[config.mk]
export PLATFORM = ihp-sg13g2
export DESIGN_NAME = div_seq
export DESIGN_NICKNAME = d
export VERILOG_FILES = /design/src/rtl/div_seq.sv
export SDC_FILE = /design/constraint.sdc
export NUM_CORES = 1
export LEC_CHECK = 0
export BUFFER_PORTS_ARGS = -buffer_cell sg13g2_buf_4
export CAP_MARGIN = 10
export CORE_MARGIN = 18
export CORE_UTILIZATION = 55
export CTS_CLUSTER_DIAMETER = 30
export DETAILED_ROUTE_END_ITERATION = 7
export PLACE_DENSITY_LB_ADDON = 0.25
export SYNTH_ARGS = -nofsm -noshare
export SYNTH_HDL_FRONTEND = slang
export SYNTH_SLANG_ARGS = --single-unit
[constraint.sdc]
create_clock -name iClk -period 4.9 [get_ports iClk]
set_clock_uncertainty 0.15 [all_clocks]
set_input_delay 0.49 -clock iClk [delete_from_list [all_inputs] [get_ports iClk]]
set_output_delay 0.49 -clock iClk [all_outputs]
set_load 0.05 [all_outputs]
[src/rtl/div_seq.sv]
// Iterative radix-2 non-restoring divider: one quotient bit per clock, signed or unsigned
// per operation, start/busy/done handshake with divide-by-zero detection.
module div_seq #(
   parameter int WIDTH = 32
) (
   input  logic             iClk,
   input  logic             iRst,
   input  logic             iStart,
   input  logic             iSigned,
   input  logic [WIDTH-1:0] iDividend,
   input  logic [WIDTH-1:0] iDivisor,
   output logic             oBusy,
   output logic             oDone,
   output logic [WIDTH-1:0] oQ,
   output logic [WIDTH-1:0] oR,
   output logic             oDivZero
);

   localparam int CW = $clog2(WIDTH + 1);

   typedef enum logic [1:0] {IDLE, CALC, FIX, DONE} state_t;

   state_t           state;
   logic [WIDTH:0]   pr;       // signed partial remainder
   logic [WIDTH:0]   dvs;      // divisor magnitude, zero-extended
   logic [WIDTH-1:0] dvd;      // dividend bits shift out, quotient bits shift in
   logic [CW-1:0]    cnt;
   logic             qneg, rneg;

   logic             a_neg, b_neg;
   logic [WIDTH-1:0] a_mag, b_mag;
   logic [WIDTH:0]   pr_shl, pr_step;
   logic [WIDTH-1:0] rmag;

   // Negating MIN wraps to the same bit pattern, which read unsigned is 2^(WIDTH-1).
   assign a_neg = iSigned & iDividend[WIDTH-1];
   assign b_neg = iSigned & iDivisor[WIDTH-1];
   assign a_mag = a_neg ? -iDividend : iDividend;
   assign b_mag = b_neg ? -iDivisor : iDivisor;

   // Intermediate 2r+b can exceed WIDTH+1 bits, but the post-add/sub value lies in
   // [-D, D) so the modular result is exact.
   assign pr_shl  = {pr[WIDTH-1:0], dvd[WIDTH-1]};
   assign pr_step = pr[WIDTH] ? pr_shl + dvs : pr_shl - dvs;
   assign rmag    = pr[WIDTH] ? pr[WIDTH-1:0] + dvs[WIDTH-1:0] : pr[WIDTH-1:0];

   always_ff @(posedge iClk or posedge iRst) begin
      if (iRst) begin
         state    <= IDLE;
         oBusy    <= 1'b0;
         oDone    <= 1'b0;
         oQ       <= '0;
         oR       <= '0;
         oDivZero <= 1'b0;
         pr       <= '0;
         dvs      <= '0;
         dvd      <= '0;
         cnt      <= '0;
         qneg     <= 1'b0;
         rneg     <= 1'b0;
      end else begin
         oDone <= 1'b0;
         unique case (state)
            IDLE, DONE: begin
               if (!iStart) begin
                  state <= IDLE;
               end else if (iDivisor == '0) begin
                  oQ       <= '1;
                  oR       <= iDividend;
                  oDivZero <= 1'b1;
                  oDone    <= 1'b1;
                  state    <= DONE;
               end else begin
                  pr    <= '0;
                  dvd   <= a_mag;
                  dvs   <= {1'b0, b_mag};
                  qneg  <= a_neg ^ b_neg;
                  rneg  <= a_neg;
                  cnt   <= CW'(WIDTH);
                  oBusy <= 1'b1;
                  state <= CALC;
               end
            end
            CALC: begin
               pr  <= pr_step;
               dvd <= {dvd[WIDTH-2:0], ~pr_step[WIDTH]};
               cnt <= cnt - CW'(1);
               if (cnt == CW'(1)) state <= FIX;
            end
            FIX: begin
               oQ       <= qneg ? -dvd : dvd;
               oR       <= rneg ? -rmag : rmag;
               oDivZero <= 1'b0;
               oDone    <= 1'b1;
               oBusy    <= 1'b0;
               state    <= DONE;
            end
            default: state <= IDLE;
         endcase
      end
   end

endmodule
# == After elaboration in Yosys (flattened, before gate mapping) ==
# Cells that the tools add are included.
# Widths: inputs -> output; s select.
# classes
n_eq_ne,8
n_reduce_logical,9
addsub,8
n_mux,34
bitwise,5
# ops
op,n
$mux 32,11
$pmux 32 s2,3
$neg 32->32,4
$mux 33,3
$pmux 33 s2,1
$add 33x32->33,1
$sub 33x32->33,1
$add 32x32->32,1
$logic_not 32->1,1
$mux 6,2
$pmux 6 s2,1
$reduce_and 3->1,4
$ne 2x2->1 const B,4
$eq 6x1->1 const B,1
$mux 1,6
$mux 2,3
$pmux 1 s2,3
$pmux 2 s3,1
$sub 6x1->6 const B,1
$eq 2x2->1 const B,2
$reduce_bool 2->1,2
$and 1x1->1,2
$eq 2x1->1 const B,1
$logic_not 2->1,1
other kinds (3),4
# word_totals
in_bits,68
out_inout_bits,67
wordCells,76
ff_bits,174

# == Depth between registers and ports, before layout ==
# Gate-level depths: netlist of run 1.
# depth
word_depth,5
ltp_mapped,24
depth_no_buf,16

# == Worst setup path before layout of run 1 ==
# OpenSTA, ideal clock, no wires.
# synth_path
path_kind,input to register
from,in iDivisor[0]
to,reg oR[29]
setup_time_ns,0.122
slack_ns,1.663
cell_stages,22
path_buffers,7
t_required_ns,4.628
t_arrival_ns,2.965
cell_sequence,buf_2 -> nor4_2 -> and4_1 -> buf_2 -> nand4_1 -> nor4_2 -> nand4_1 -> nand2b_1 -> or4_1 -> buf_2 -> nor3_2 -> nor2b_1 -> nor2b_1 -> buf_2 -> and2_1 -> nand3_1 -> buf_4 -> nor2_2 -> buf_8 -> buf_8 -> mux2_1 -> mux2_1
# synth_between
elab_chain_len,3
# synth_lines
element,line,rtl
start: declaration,11,"input logic [WIDTH-1:0] iDivisor,"
$logic_not 32->1,67,end else if (iDivisor == '0) begin
$ne 2x2->1 (no line),n/a,
$reduce_and 3->1 (no line),n/a,
end signal: assignment,69,oR <= iDividend;
end signal: assignment,92,oR <= rneg ? -rmag : rmag;
end: declaration,15,"output logic [WIDTH-1:0] oR,"
# Every way passes these cells.
# A chain may end at the register's enable or synchronous reset.

# == Worst setup path in the final report of run 1 ==
# layout_path
from,reg dvs[4]
to,reg pr[32]
# layout_between
elab_chain_len,3
word_cells_on_any_way,4
classes_between,2 x add/sub; 2 x mux
# layout_lines
element,line,rtl
start: declaration,25,logic [WIDTH:0] dvs;
start signal: assignment,76,"dvs <= {1'b0, b_mag};"
$sub 33x32->33 or $add 33x32->33 (tied branches),44,assign pr_step = pr[WIDTH] ? pr_shl + dvs : pr_shl - dvs;
$mux 33 *,44,
$pmux 33 s2 *,63,unique case (state)
end signal: assignment,85,pr <= pr_step;
end: declaration,24,logic [WIDTH:0] pr;
# Mark *: on every way between the ends. The rest lies on a longest branch, timed or not.

==> results of run 1 <==
## Yosys cell counts, types with 16 or more instances
| cell | number | area (µm²) |
|---|---|---|
| sg13g2_buf_8 | 18 | 425 |
| sg13g2_nand2b_1 | 25 | 227 |
| sg13g2_a22oi_1 | 38 | 412 |
| sg13g2_nor2b_1 | 31 | 281 |
| sg13g2_nand3_1 | 102 | 925 |
| sg13g2_xnor2_1 | 172 | 2500 |
| sg13g2_dfrbpq_1 | 174 | 8520 |
| sg13g2_nand4_1 | 41 | 446 |
| sg13g2_nand2_1 | 232 | 1680 |
| sg13g2_nor4_2 | 16 | 348 |
| sg13g2_mux2_1 | 48 | 871 |
| sg13g2_buf_2 | 62 | 562 |
| sg13g2_a21oi_1 | 177 | 1610 |
| sg13g2_a21o_1 | 23 | 292 |
| sg13g2_nor4_1 | 33 | 359 |
| sg13g2_or2_1 | 19 | 172 |
| sg13g2_buf_4 | 32 | 464 |
| sg13g2_o21ai_1 | 237 | 2150 |
| sg13g2_nor2_1 | 242 | 1760 |
| sg13g2_inv_1 | 91 | 495 |
| sg13g2_nor3_1 | 96 | 871 |
| sg13g2_buf_1 | 189 | 1370 |
| sg13g2_a221oi_1 | 35 | 508 |
| sg13g2_and2_1 | 44 | 399 |
| sg13g2_xor2_1 | 77 | 1120 |
## sequential cells by signal, indices dropped and copies added, names as in the netlist
signal,count
dvd,32
state,2
cnt,6
oR,32
oQ,32
dvs,32
oBusy,1
qneg,1
pr,33
rneg,1
oDone,1
oDivZero,1
## per-layer routing
metal | global-route usage, % | share of wire, % | vias to the layer above
Metal5 | 0.0473 | 0.31 | -
Metal3 | 18.1 | 43 | 634
Metal4 | 0.606 | 5.8 | 14
Metal2 | 30.1 | 51 | 7636
Metal1 | - | - | 8243
## area by class of cell
cell class | instances | area (µm²) | share of cell area (%)
Clock buffer | 49 | 1500 | 4.66
Clock inverter | 14 | 76.2 | 0.236
Inverter | 94 | 517 | 1.60
Multi-Input combinational cell | 1770 | 18000 | 55.9
Sequential cell | 174 | 8520 | 26.4
Timing Repair Buffer | 361 | 3590 | 11.1
## worst paths after layout
path,endpoint,depth (start not counted),slack (ps),startpoint
worst min register to register,cnt[5]$_DFFE_PP0P_,1,140,cnt[5]$_DFFE_PP0P_
worst min-delay path,cnt[5]$_DFFE_PP0P_,1,140,cnt[5]$_DFFE_PP0P_
worst max-delay path,pr[32]$_DFFE_PP0P_,17,990,dvs[4]$_DFFE_PP0P_
min in group asynchronous,oQ[29]$_DFFE_PP0P_,2,320,iRst
worst max register to register,pr[32]$_DFFE_PP0P_,17,990,dvs[4]$_DFFE_PP0P_
max in group asynchronous,pr[15]$_DFFE_PP0P_,6,3150,iRst
## logic make-up after synthesis
kind of cell	Yosys count
xor gates and xnor gates	249
muxes	48
AOI/OAI and AO/OA	517
buffers and inverters	396
and+or+nand+nor	956
DFF	174
## metrics by stage
stage | std cells | setup slack (ps)
after CTS | 2462 | 1030
after global placement | 2399 | 781
after floorplan | 2340 | 1100
after global routing | 2462 | 653
final | 2462 | 994
after detailed placement | 2399 | 689
## power by group
| part | internal (W) | total, W | switching, W |
|---|---|---|---|
| logic | 0.00248 | 0.00636 | 0.00388 |
| clock network | 0.000978 | 0.00148 | 0.000500 |
| registers | 0.00292 | 0.00343 | 0.000503 |
| total | 0.00638 | 0.0113 | 0.00488 |
## cell usage in the layout (no fill, tap or decap), drive strengths merged
master  Yosys  routed
nand4      41      41
inv        94     108
and2       44      44
nand2b     26      26
nor2      249     249
xnor2     172     172
or3        11      11
and4       14      14
mux2       48      48
nor4       49      49
or4        14      14
nand2     232     232
buf       302     410
nor3      103     103
or2        19      19
xor2       77      77
nand3     102     102
o21ai     237     237
and3       13      13
a21oi     181     181
a21o       26      26
nor2b      31      31
dfrbpq    174     174
a221oi     35      35
nand3b      8       8
a22oi      38      38
==> impl_summary.txt, run 1 <==
----------------------------------------------------
[Worst setup path]
  Crit Path Max Fanout ... 8
  Setup crit end kind ... flop
  Kind of start point of the critical path ... flop
  Data required time at the worst endpoint ... 4990 ps
  Worst endpoint data arrival time ... 4000 ps
  Critical-path cell list ... nor2_1 > nand4_1 > buf_1 > nor4_1 > nand3b_1 > nor3_2 > and3_1 > nor2_1 > xnor2_1 > and2_1 > o21ai_1 > a21o_1 > inv_1 > a21o_2 > o21ai_1 > a21oi_2 > or4_1
  Highest-delay cell along the critical path ... sg13g2_nor4_1
  Critical path's top delay family ... simple AND/OR/NAND/NOR gates
  Sum of buffers and inverters on the critical path ... 2
  Classification of the worst setup path ... flop to flop
  Largest incremental delay on the critical path ... 630 ps

[STA]
  Count of pins over their slew limit ... 0
  Hold violation count in the final report ... 0
  Fin Hold WS ... 138 ps
  Slew at the pin with the worst max-slew slack ... 749 ps
  Setup TNS after final layout ... 0 ps
  Maximum clock rate ... 256 MHz
  Minimum clock period ... 3910 ps
  Relative slew slack ... 70.1%
  Number of max-fanout violations in the final report ... 1
  Count of endpoints failing setup in the final report ... 0
  Unrepaired setup endpoints after global routing ... no
  Final clock period utilization by the worst path ... 79.7%

[Power]
  Power consumption ... 0.0113 W
  Maximum ir drop on the vdd rail ... 0.0167 V
  Pwr per Cell Area ... 349 nW/µm²
  Leakage power of the design ... 1510 nW

[GRT]
  Largest net degree at the start of global routing ... 17
  Overall fraction of global-route tracks in use ... 11.9%
  Via count of the first global-routing pass ... 15,600
  GR Overflow Total ... 0
  Global-route wire length before repair ... 104,000 µm
  Number of antenna violations at the first check in global routing ... 0

[Synthesis]
  Dominant combinational cell family by area after synthesis ... simple AND/OR/NAND/NOR gates
  Leading register cell type out of synthesis ... sg13g2_dfrbpq_1
  Post-synthesis average cell area ... 12.8 µm²
  Sequential cell area fraction in the yosys report ... 28.5%
  Xor-xnor portion of the synthesized cell area ... 12.1%
  Synth warn ... 1
  Mux contribution to synthesized area ... 2.91%
  Post-synthesis compound-gate area fraction ... 16.9%
  Post-synth net total ... 2,408
  Synthesized-area fraction occupied by and/or/nand/nor cells ... 28.3%
  Synthesized netlist cell count ... 2,340
  #FFs+latches synth ... 174
  Synth Cell Area ... 30,000 µm²
  Library cells used by synthesis ... 38

[Clocking]
  H-tree level count ... 5
  Clock transition at path regs ... 30 ps
  Max clock buf depth ... 3
  Gates resized, CTS repair ... 0
  Total of hold buffers inserted after clock tree synthesis ... 0
  Total CTS buffers ... 49
  CTS tree ... built
  Post-CTS setup-driven buffer insertion count ... 0
  CTS sink count ... 174
  Worst-skew pair later-pin latency ... 370 ps
  Clock Root Buffer ... sg13g2_buf_8

[Outcome]
  Violated checks ... max-fanout violations
  Status ... finished with violations

[Placement]
  I/O Buffers ... 134
  Instance area at placement ... 30,700 µm²
  Final weighted congestion of routability-driven global placement ... 0.515
  DPL Wire Length ... 53,700 µm

[Floorplan]
  Initial Util ... 55.8%
  Std-Cell Rows ... 61
  Number of I/O pins ... 135
  Die extent in x ... 269 µm
  DIE AREA ... 72,600 µm²
  Die outline height ... 269 µm
  Number of tap cells added at floorplan ... 0
  Core Box Area ... 53,700 µm²

[Job]
  Number of violations of the max-capacitance limit ... 0

[Routing]
  Total Routed Length ... 67,000 µm
  Post-DR wirelength/cell ... 27.2 µm
  DR DRC count ... 0
  Number of search-and-repair iterations in the first detailed-routing pass ... 5
  Antenna violation net count after detailed routing ... 0
  Routed length on Metal2 ... 34,100 µm
  Metal3 wirelength from detailed routing ... 28,800 µm
  Number of DRC violations after detailed-routing iteration 0 ... 1,087
  Via-per-instance ratio ... 6.71
  Metal4 wire length ... 3890 µm
  Via count ... 16,500

[Final layout]
  Post-route cell area ... 32,300 µm²
  Ant diodes ... 0
  Number of fillers in the final layout ... 2,966
  Layout cell share with drive strength beyond 1 ... 9.14%
  Layout Area Growth over Synthesis ... 7.69%
  Post-layout utilization of the core ... 60.1%
  Nets@finish ... 2,518

[Worst hold path]
  Worst hold path type ... flop to flop

----------------------------------------------------
No activity file was read; power rests on OpenSTA's default activity.
==> run 2, diff against run 1 <==
Clock period 4.9 ns to 3.74 ns, I/O delays scaled along.
==> run 2 against run 1 <==
The run still ends with max-fanout violations unresolved. Cell area increased by 1.9%. Clock power increased by 30%. Worst setup slack got worse by 770 ps. Count of clock-buffer cells in the layout unchanged. Highest routed layer unchanged. Sequential power increased by 32%. Cell count increased by 2.6%. Critical path depth increased by 3. Sequential cell count unchanged. Via count increased by 1.4%. First-iteration DRC count increased by 0.18%. Core utilization increased by 1.1 points. Register-to-register slack got worse by 770 ps.
==> impl_summary.txt, run 2 (same netlist as run 1, synthesis figures left out) <==
----------------------------------------------------
[Power]
  Switching Power ... 0.00642 W
  Part of the total power dissipated in combinational logic ... 56.6%
  Pwr per Cell Area ... 452 nW/µm²
  Internal power of the cells ... 0.00844 W
  Proportion of total power due to net switching ... 43.2%
  Maximum ir drop on the vdd rail ... 0.00911 V
  Sequential power share ... 30.4%
  Clock Power Share ... 13.0%
  Leakage power of the design ... 1500 nW

[Worst setup path]
  Classification of the worst setup path ... flop to flop
  Crit Path Max Fanout ... 8
  Setup crit end kind ... flop
  Logic depth of the worst setup path including buffers ... 20
  FF-to-FF Start ... pr[32]$_DFFE_PP0P_
  Worst endpoint data arrival time ... 3600 ps
  Largest incremental delay on the critical path ... 270 ps
  Critical-path cell list ... inv_2 > buf_1 > buf_1 > buf_1 > buf_1 > buf_1 > buf_1 > nand3_1 > a21oi_1 > o21ai_1 > o21ai_1 > a221oi_1 > nor2_1 > a21o_2 > nand4_1 > and3_2 > a21o_2 > o21ai_1 > a21oi_2 > or4_1
  Kind of start point of the critical path ... flop
  FF-to-FF path depth ... 20
  Data required time at the worst endpoint ... 3820 ps
  Worst reg2reg endpoint ... pr[32]$_DFFE_PP0P_
  Setup slack on the worst flop-to-flop path ... 220 ps
  Cell repeated most along the worst path ... sg13g2_buf_1
  Critical path startpoint ... pr[32]$_DFFE_PP0P_
  Critical path's top delay family ... buffers and inverters
  Highest-delay cell along the critical path ... sg13g2_dfrbpq_1
  CP Capture Point ... pr[32]$_DFFE_PP0P_
  Sum of buffers and inverters on the critical path ... 7

[Final layout]
  Number of standard cells in the final layout excluding fillers ... 2,527
  Number of fillers in the final layout ... 2,873
  Nets@finish ... 2,583
  Commonest cells after routing, fill and taps aside ... 269 x sg13g2_buf_1, 242 x sg13g2_nor2_1, 237 x sg13g2_o21ai_1
  Number of flip-flops under the largest register name ... 33
  Post-layout utilization of the core ... 61.2%
  Layout cell share with drive strength beyond 1 ... 9.81%
  Area taken by flip-flops and latches ... 8520 µm²
  Multi-input combinational cell area ... 18,000 µm²
  Most flop-heavy register ... pr
  Layout Area Growth over Synthesis ... 9.73%
  Commonest non-fill, non-tap cell in the layout ... sg13g2_buf_1
  Ant diodes ... 0

[Routing]
  Total Routed Length ... 68,100 µm
  Number of search-and-repair iterations in the first detailed-routing pass ... 5
  Post-DR wirelength/cell ... 27.0 µm
  Number of DRC violations after detailed-routing iteration 0 ... 1,089
  Antenna violation net count after detailed routing ... 0
  Via-per-instance ratio ... 6.63
  DR DRC count ... 0
  Via count ... 16,800

[Floorplan]
  Number of tap cells added at floorplan ... 0
  DIE AREA ... 72,600 µm²
  Core Box Area ... 53,700 µm²
  Die extent in x ... 269 µm
  Number of I/O pins ... 135
  Std-Cell Rows ... 61
  Die outline height ... 269 µm
  Initial Util ... 55.8%

[Placement]
  DPL Wire Length ... 54,800 µm
  Final weighted congestion of routability-driven global placement ... 0.519
  I/O Buffers ... 134
  Placed Instances ... 2,421

[Clocking]
  CTS sink count ... 174
  Total CTS buffers ... 49
  Clock transition at path regs ... 30 ps
  CTS tree ... built
  Clock Root Buffer ... sg13g2_buf_8
  Max clock buf depth ... 3
  Worst-skew pair later-pin latency ... 380 ps
  H-tree level count ... 5

[STA]
  Relative slew slack ... 84.3%
  Minimum clock period ... 3520 ps
  Number of max-fanout violations in the final report ... 1
  Maximum clock rate ... 284 MHz
  Count of endpoints failing setup in the final report ... 0
  Final clock period utilization by the worst path ... 94.0%
  Setup TNS after final layout ... 0 ps
  Slew at the pin with the worst max-slew slack ... 393 ps
  Count of pins over their slew limit ... 0
  Hold violation count in the final report ... 0

[GRT]
  Number of antenna violations at the first check in global routing ... 0
  Global-route wire length before repair ... 105,000 µm
  Largest net degree at the start of global routing ... 17
  GR Overflow Total ... 0
  Via count of the first global-routing pass ... 15,800
  Overall fraction of global-route tracks in use ... 12.0%

[Worst hold path]
  Worst hold path type ... primary input to flop

[Outcome]
  Status ... finished with violations
  Violated checks ... max-fanout violations

[Job]
  Number of violations of the max-capacitance limit ... 0

----------------------------------------------------
## run 2: cell types whose count changed in the layout (fill, tap and decap cells not counted), sizes merged
cell and change:
buf +63, dlygate4sd3 +1, dlygate4sd2 +1
## run 2: worst min-delay path by stage
| stage | start | end | cells after the start |
|---|---|---|---|
| global route | iDividend[8] | oR[8]$_DFFE_PP0P_ | 3 |
| finish | iStart | state[0]$_DFFE_PP0P_ | 3 |
| global placement | cnt[5]$_DFFE_PP0P_ | cnt[5]$_DFFE_PP0P_ | 1 |
| floorplan | cnt[5]$_DFFE_PP0P_ | cnt[5]$_DFFE_PP0P_ | 1 |
| CTS | iDividend[8] | oR[8]$_DFFE_PP0P_ | 3 |
| detailed placement | pr[26]$_DFFE_PP0P_ | pr[26]$_DFFE_PP0P_ | 2 |
## run 2: power groups by stage
stage,Combinational (W),Sequential [W],Clock (W)
after global placement,0.00800,0.00452,0
after floorplan,0.00646,0.00459,0
after detailed placement,0.00824,0.00453,0
after CTS,0.00828,0.00452,0.00193
final,0.00841,0.00452,0.00193
after global routing,0.00921,0.00462,0.00202
## run 2: worst reg2reg max path, delay by kind of cell, from the launching register on
kind,cells,stage delay (ps)
and+or+nand+nor,5,770
buffers and inverters,7,1390
AOI/OAI and AO/OA,8,820
DFF,1,270
## run 2: layout make-up
cell class              instances  share of cell area, %
multi-input cells            1770                   54.9
flip-flops and latches        174                   25.9
repair buffers                426                   12.8
clock buffers                  49                   4.58
inverters                      94                   1.57
clock inverters                14                  0.232
## run 2: through the flow
step                      power [W]  setup WS (ps)  area, µm²  hold WS [ps]
final                        0.0149            224      32900          52.6
after global routing         0.0159          -12.6      32900          22.7
after CTS                    0.0147            137      32500          31.7
after detailed placement     0.0128           99.6      30900           131
after global placement       0.0125            184      30900           125
after floorplan              0.0110           51.5      30000           112
## run 2: what timing repair did
action	4_1_cts	5_1_grt
endpoints found under the hold margin	1	1
hold buffers	1	1
endpoints found under the setup margin	0	105
setup buffers	0	41
gates resized for setup	0	5
## run 2: layer usage
| layer | up-vias | wire length [µm] | global-route usage (%) |
|---|---|---|---|
| Metal5 | - | 6 | 0 |
| Metal4 | 2 | 4540 | 0.748 |
| Metal3 | 721 | 28900 | 18.1 |
| Metal2 | 7660 | 34700 | 30.6 |
| Metal1 | 8373 | - | - |
==> run 3, diff against run 2 <==
Settings changed: CORE_UTILIZATION 55 to 39, SKIP_LAST_GASP set to 1.
==> run 3 against run 2 <==
Die area grew 35%. The run still ends with max-fanout violations unresolved. Critical endpoint is now oR[31]$_DFFE_PP0P_. Non-clock buffer count shrank 41. Cell count shrank 1.6%. Sequential cell count is the same. Sequential share of layout area grew 0.23 points. Critical path type unchanged.
==> impl_summary.txt, run 3 (same netlist as run 1, synthesis figures left out) <==
----------------------------------------------------
[Final layout]
  Number of standard cells in the final layout excluding fillers ... 2,486
  Number of fillers in the final layout ... 4,820
  Layout cell share with drive strength beyond 1 ... 10.2%
  Most flop-heavy register ... pr
  Multi-input combinational cell area ... 18,000 µm²
  Number of flip-flops under the largest register name ... 33
  Commonest cells after routing, fill and taps aside ... 242 x sg13g2_nor2_1, 237 x sg13g2_o21ai_1, 232 x sg13g2_nand2_1
  Post-route cell area ... 32,600 µm²
  Commonest non-fill, non-tap cell in the layout ... sg13g2_nor2_1
  Nets@finish ... 2,542
  Layout Area Growth over Synthesis ... 8.78%
  Area taken by flip-flops and latches ... 8520 µm²
  Ant diodes ... 0

[GRT]
  Via count of the first global-routing pass ... 15,700
  Number of antenna violations at the first check in global routing ... 0
  Global-route wire length before repair ... 110,000 µm
  Largest net degree at the start of global routing ... 17
  GR Overflow Total ... 0
  Overall fraction of global-route tracks in use ... 9.42%

[Worst setup path]
  Worst endpoint data arrival time ... 3540 ps
  Kind of start point of the critical path ... flop
  Data required time at the worst endpoint ... 3840 ps
  Crit Path Max Fanout ... 8
  Setup crit end kind ... flop
  Classification of the worst setup path ... flop to flop

[Routing]
  Via count ... 16,400
  Total Routed Length ... 72,300 µm
  Antenna violation net count after detailed routing ... 0
  Post-DR wirelength/cell ... 29.1 µm
  Number of search-and-repair iterations in the first detailed-routing pass ... 5
  Number of DRC violations after detailed-routing iteration 0 ... 1,016
  DR DRC count ... 0
  Via-per-instance ratio ... 6.58

[Clocking]
  Gates resized, CTS repair ... 0
  H-tree level count ... 5
  Total of hold buffers inserted after clock tree synthesis ... 0
  Clock transition at path regs ... 30 ps
  CTS tree ... built
  Clock Root Buffer ... sg13g2_buf_8
  CTS sink count ... 174
  Total CTS buffers ... 49
  Worst-skew pair later-pin latency ... 380 ps
  Max clock buf depth ... 3

[Outcome]
  Status ... finished with violations
  Violated checks ... max-fanout violations

[Job]
  Number of violations of the max-capacitance limit ... 0

[STA]
  Count of pins over their slew limit ... 0
  Setup TNS after final layout ... 0 ps
  Hold violation count in the final report ... 0
  Relative slew slack ... 84.1%
  Maximum clock rate ... 290 MHz
  Number of max-fanout violations in the final report ... 1
  Slew at the pin with the worst max-slew slack ... 399 ps
  Count of endpoints failing setup in the final report ... 0
  Final clock period utilization by the worst path ... 92.2%
  Fin Hold WS ... 48.3 ps
  Minimum clock period ... 3450 ps

[Placement]
  DPL Wire Length ... 59,100 µm
  Instance area at placement ... 31,000 µm²
  Placed Instances ... 2,422
  Final weighted congestion of routability-driven global placement ... 0.498
  I/O Buffers ... 134

[Power]
  Sequential power share ... 30.4%
  Switching Power ... 0.00650 W
  Part of the total power dissipated in combinational logic ... 56.5%
  Maximum ir drop on the vdd rail ... 0.00980 V
  Leakage power of the design ... 2890 nW
  Proportion of total power due to net switching ... 43.5%
  Internal power of the cells ... 0.00843 W
  Clock Power Share ... 13.1%
  Pwr per Cell Area ... 458 nW/µm²

[Floorplan]
  Initial Util ... 39.3%
  Die extent in x ... 313 µm
  Core Box Area ... 76,300 µm²
  Number of I/O pins ... 135
  Std-Cell Rows ... 73
  DIE AREA ... 98,100 µm²
  Number of tap cells added at floorplan ... 0
  Die outline height ... 313 µm

[Worst hold path]
  Worst hold path type ... primary input to flop

----------------------------------------------------
[run 3: what timing repair did]
| item | 4_1_cts | 5_1_grt |
|---|---|---|
| setup buffers | 0 | 1 |
| hold endpoints to repair | 0 | 0 |
| setup endpoints to repair | 0 | 2 |
[run 3: metrics by stage]
step	setup WS [ps]	util, %	power [W]
3_3_place_gp	91.7	40.6	0.0127
3_5_place_dp	59.8	40.6	0.0129
4_1_cts	266	42.7	0.0149
2_1_floorplan	51.5	-	0.0110
5_1_grt	-8.90	42.7	0.0160
6_report	293	42.7	0.0149
[run 3: worst paths after layout]
| kind | start | to | slack, ps | depth (start not counted) |
|---|---|---|---|---|
| hold / removal | iStart | state[0]$_DFFE_PP0P_ | 50 | 3 |
| setup / recovery | pr[0]$_DFFE_PP0P_ | oR[31]$_DFFE_PP0P_ | 290 | 17 |
| max in group asynchronous | iRst | oR[1]$_DFFE_PP0P_ | 2380 | 6 |
| setup reg to reg | pr[0]$_DFFE_PP0P_ | oR[31]$_DFFE_PP0P_ | 290 | 17 |
| hold reg to reg | cnt[5]$_DFFE_PP0P_ | cnt[5]$_DFFE_PP0P_ | 140 | 1 |
| min in group asynchronous | iRst | oQ[4]$_DFFE_PP0P_ | 330 | 3 |
[run 3: critical path, stage by stage, from the launching register on]
cell and delay, ps:
sg13g2_dfrbpq_1 280, sg13g2_a22oi_1 160, sg13g2_or3_1 260, sg13g2_a21o_1 150, sg13g2_a221oi_1 270, sg13g2_nor2_2 100
sg13g2_mux2_1 130, sg13g2_a221oi_1 270, sg13g2_and4_1 270, sg13g2_o21ai_1 100, sg13g2_or4_1 260, sg13g2_nor4_2 230
sg13g2_nand4_1 140, sg13g2_buf_1 140, sg13g2_nor3_2 120, sg13g2_a21oi_2 90, sg13g2_xor2_1 110, sg13g2_o21ai_1 90
[run 3: metal layers]
layer   wire length [µm]  GRT usage [%]  vias up
Metal1                 -              -     8276
Metal5                12              0        -
Metal3             32300           15.1      436
Metal2             37800           23.4     7652
Metal4              2210              0        3
[run 3: final cells by class]
class	instances	area share, %
multi-input cells	1770	55.4
inverters	94	1.59
flip-flops and latches	174	26.2
clock buffers	49	4.62
clock inverters	14	0.234
repair buffers	385	12.0
[run 3: power by group through the flow]
stage	sequential, W	clock [W]	combinational [W]
2_1_floorplan	0.00459	0	0.00646
3_3_place_gp	0.00456	0	0.00817
3_5_place_dp	0.00457	0	0.00833
4_1_cts	0.00456	0.00196	0.00836
5_1_grt	0.00465	0.00205	0.00928
6_report	0.00455	0.00195	0.00844
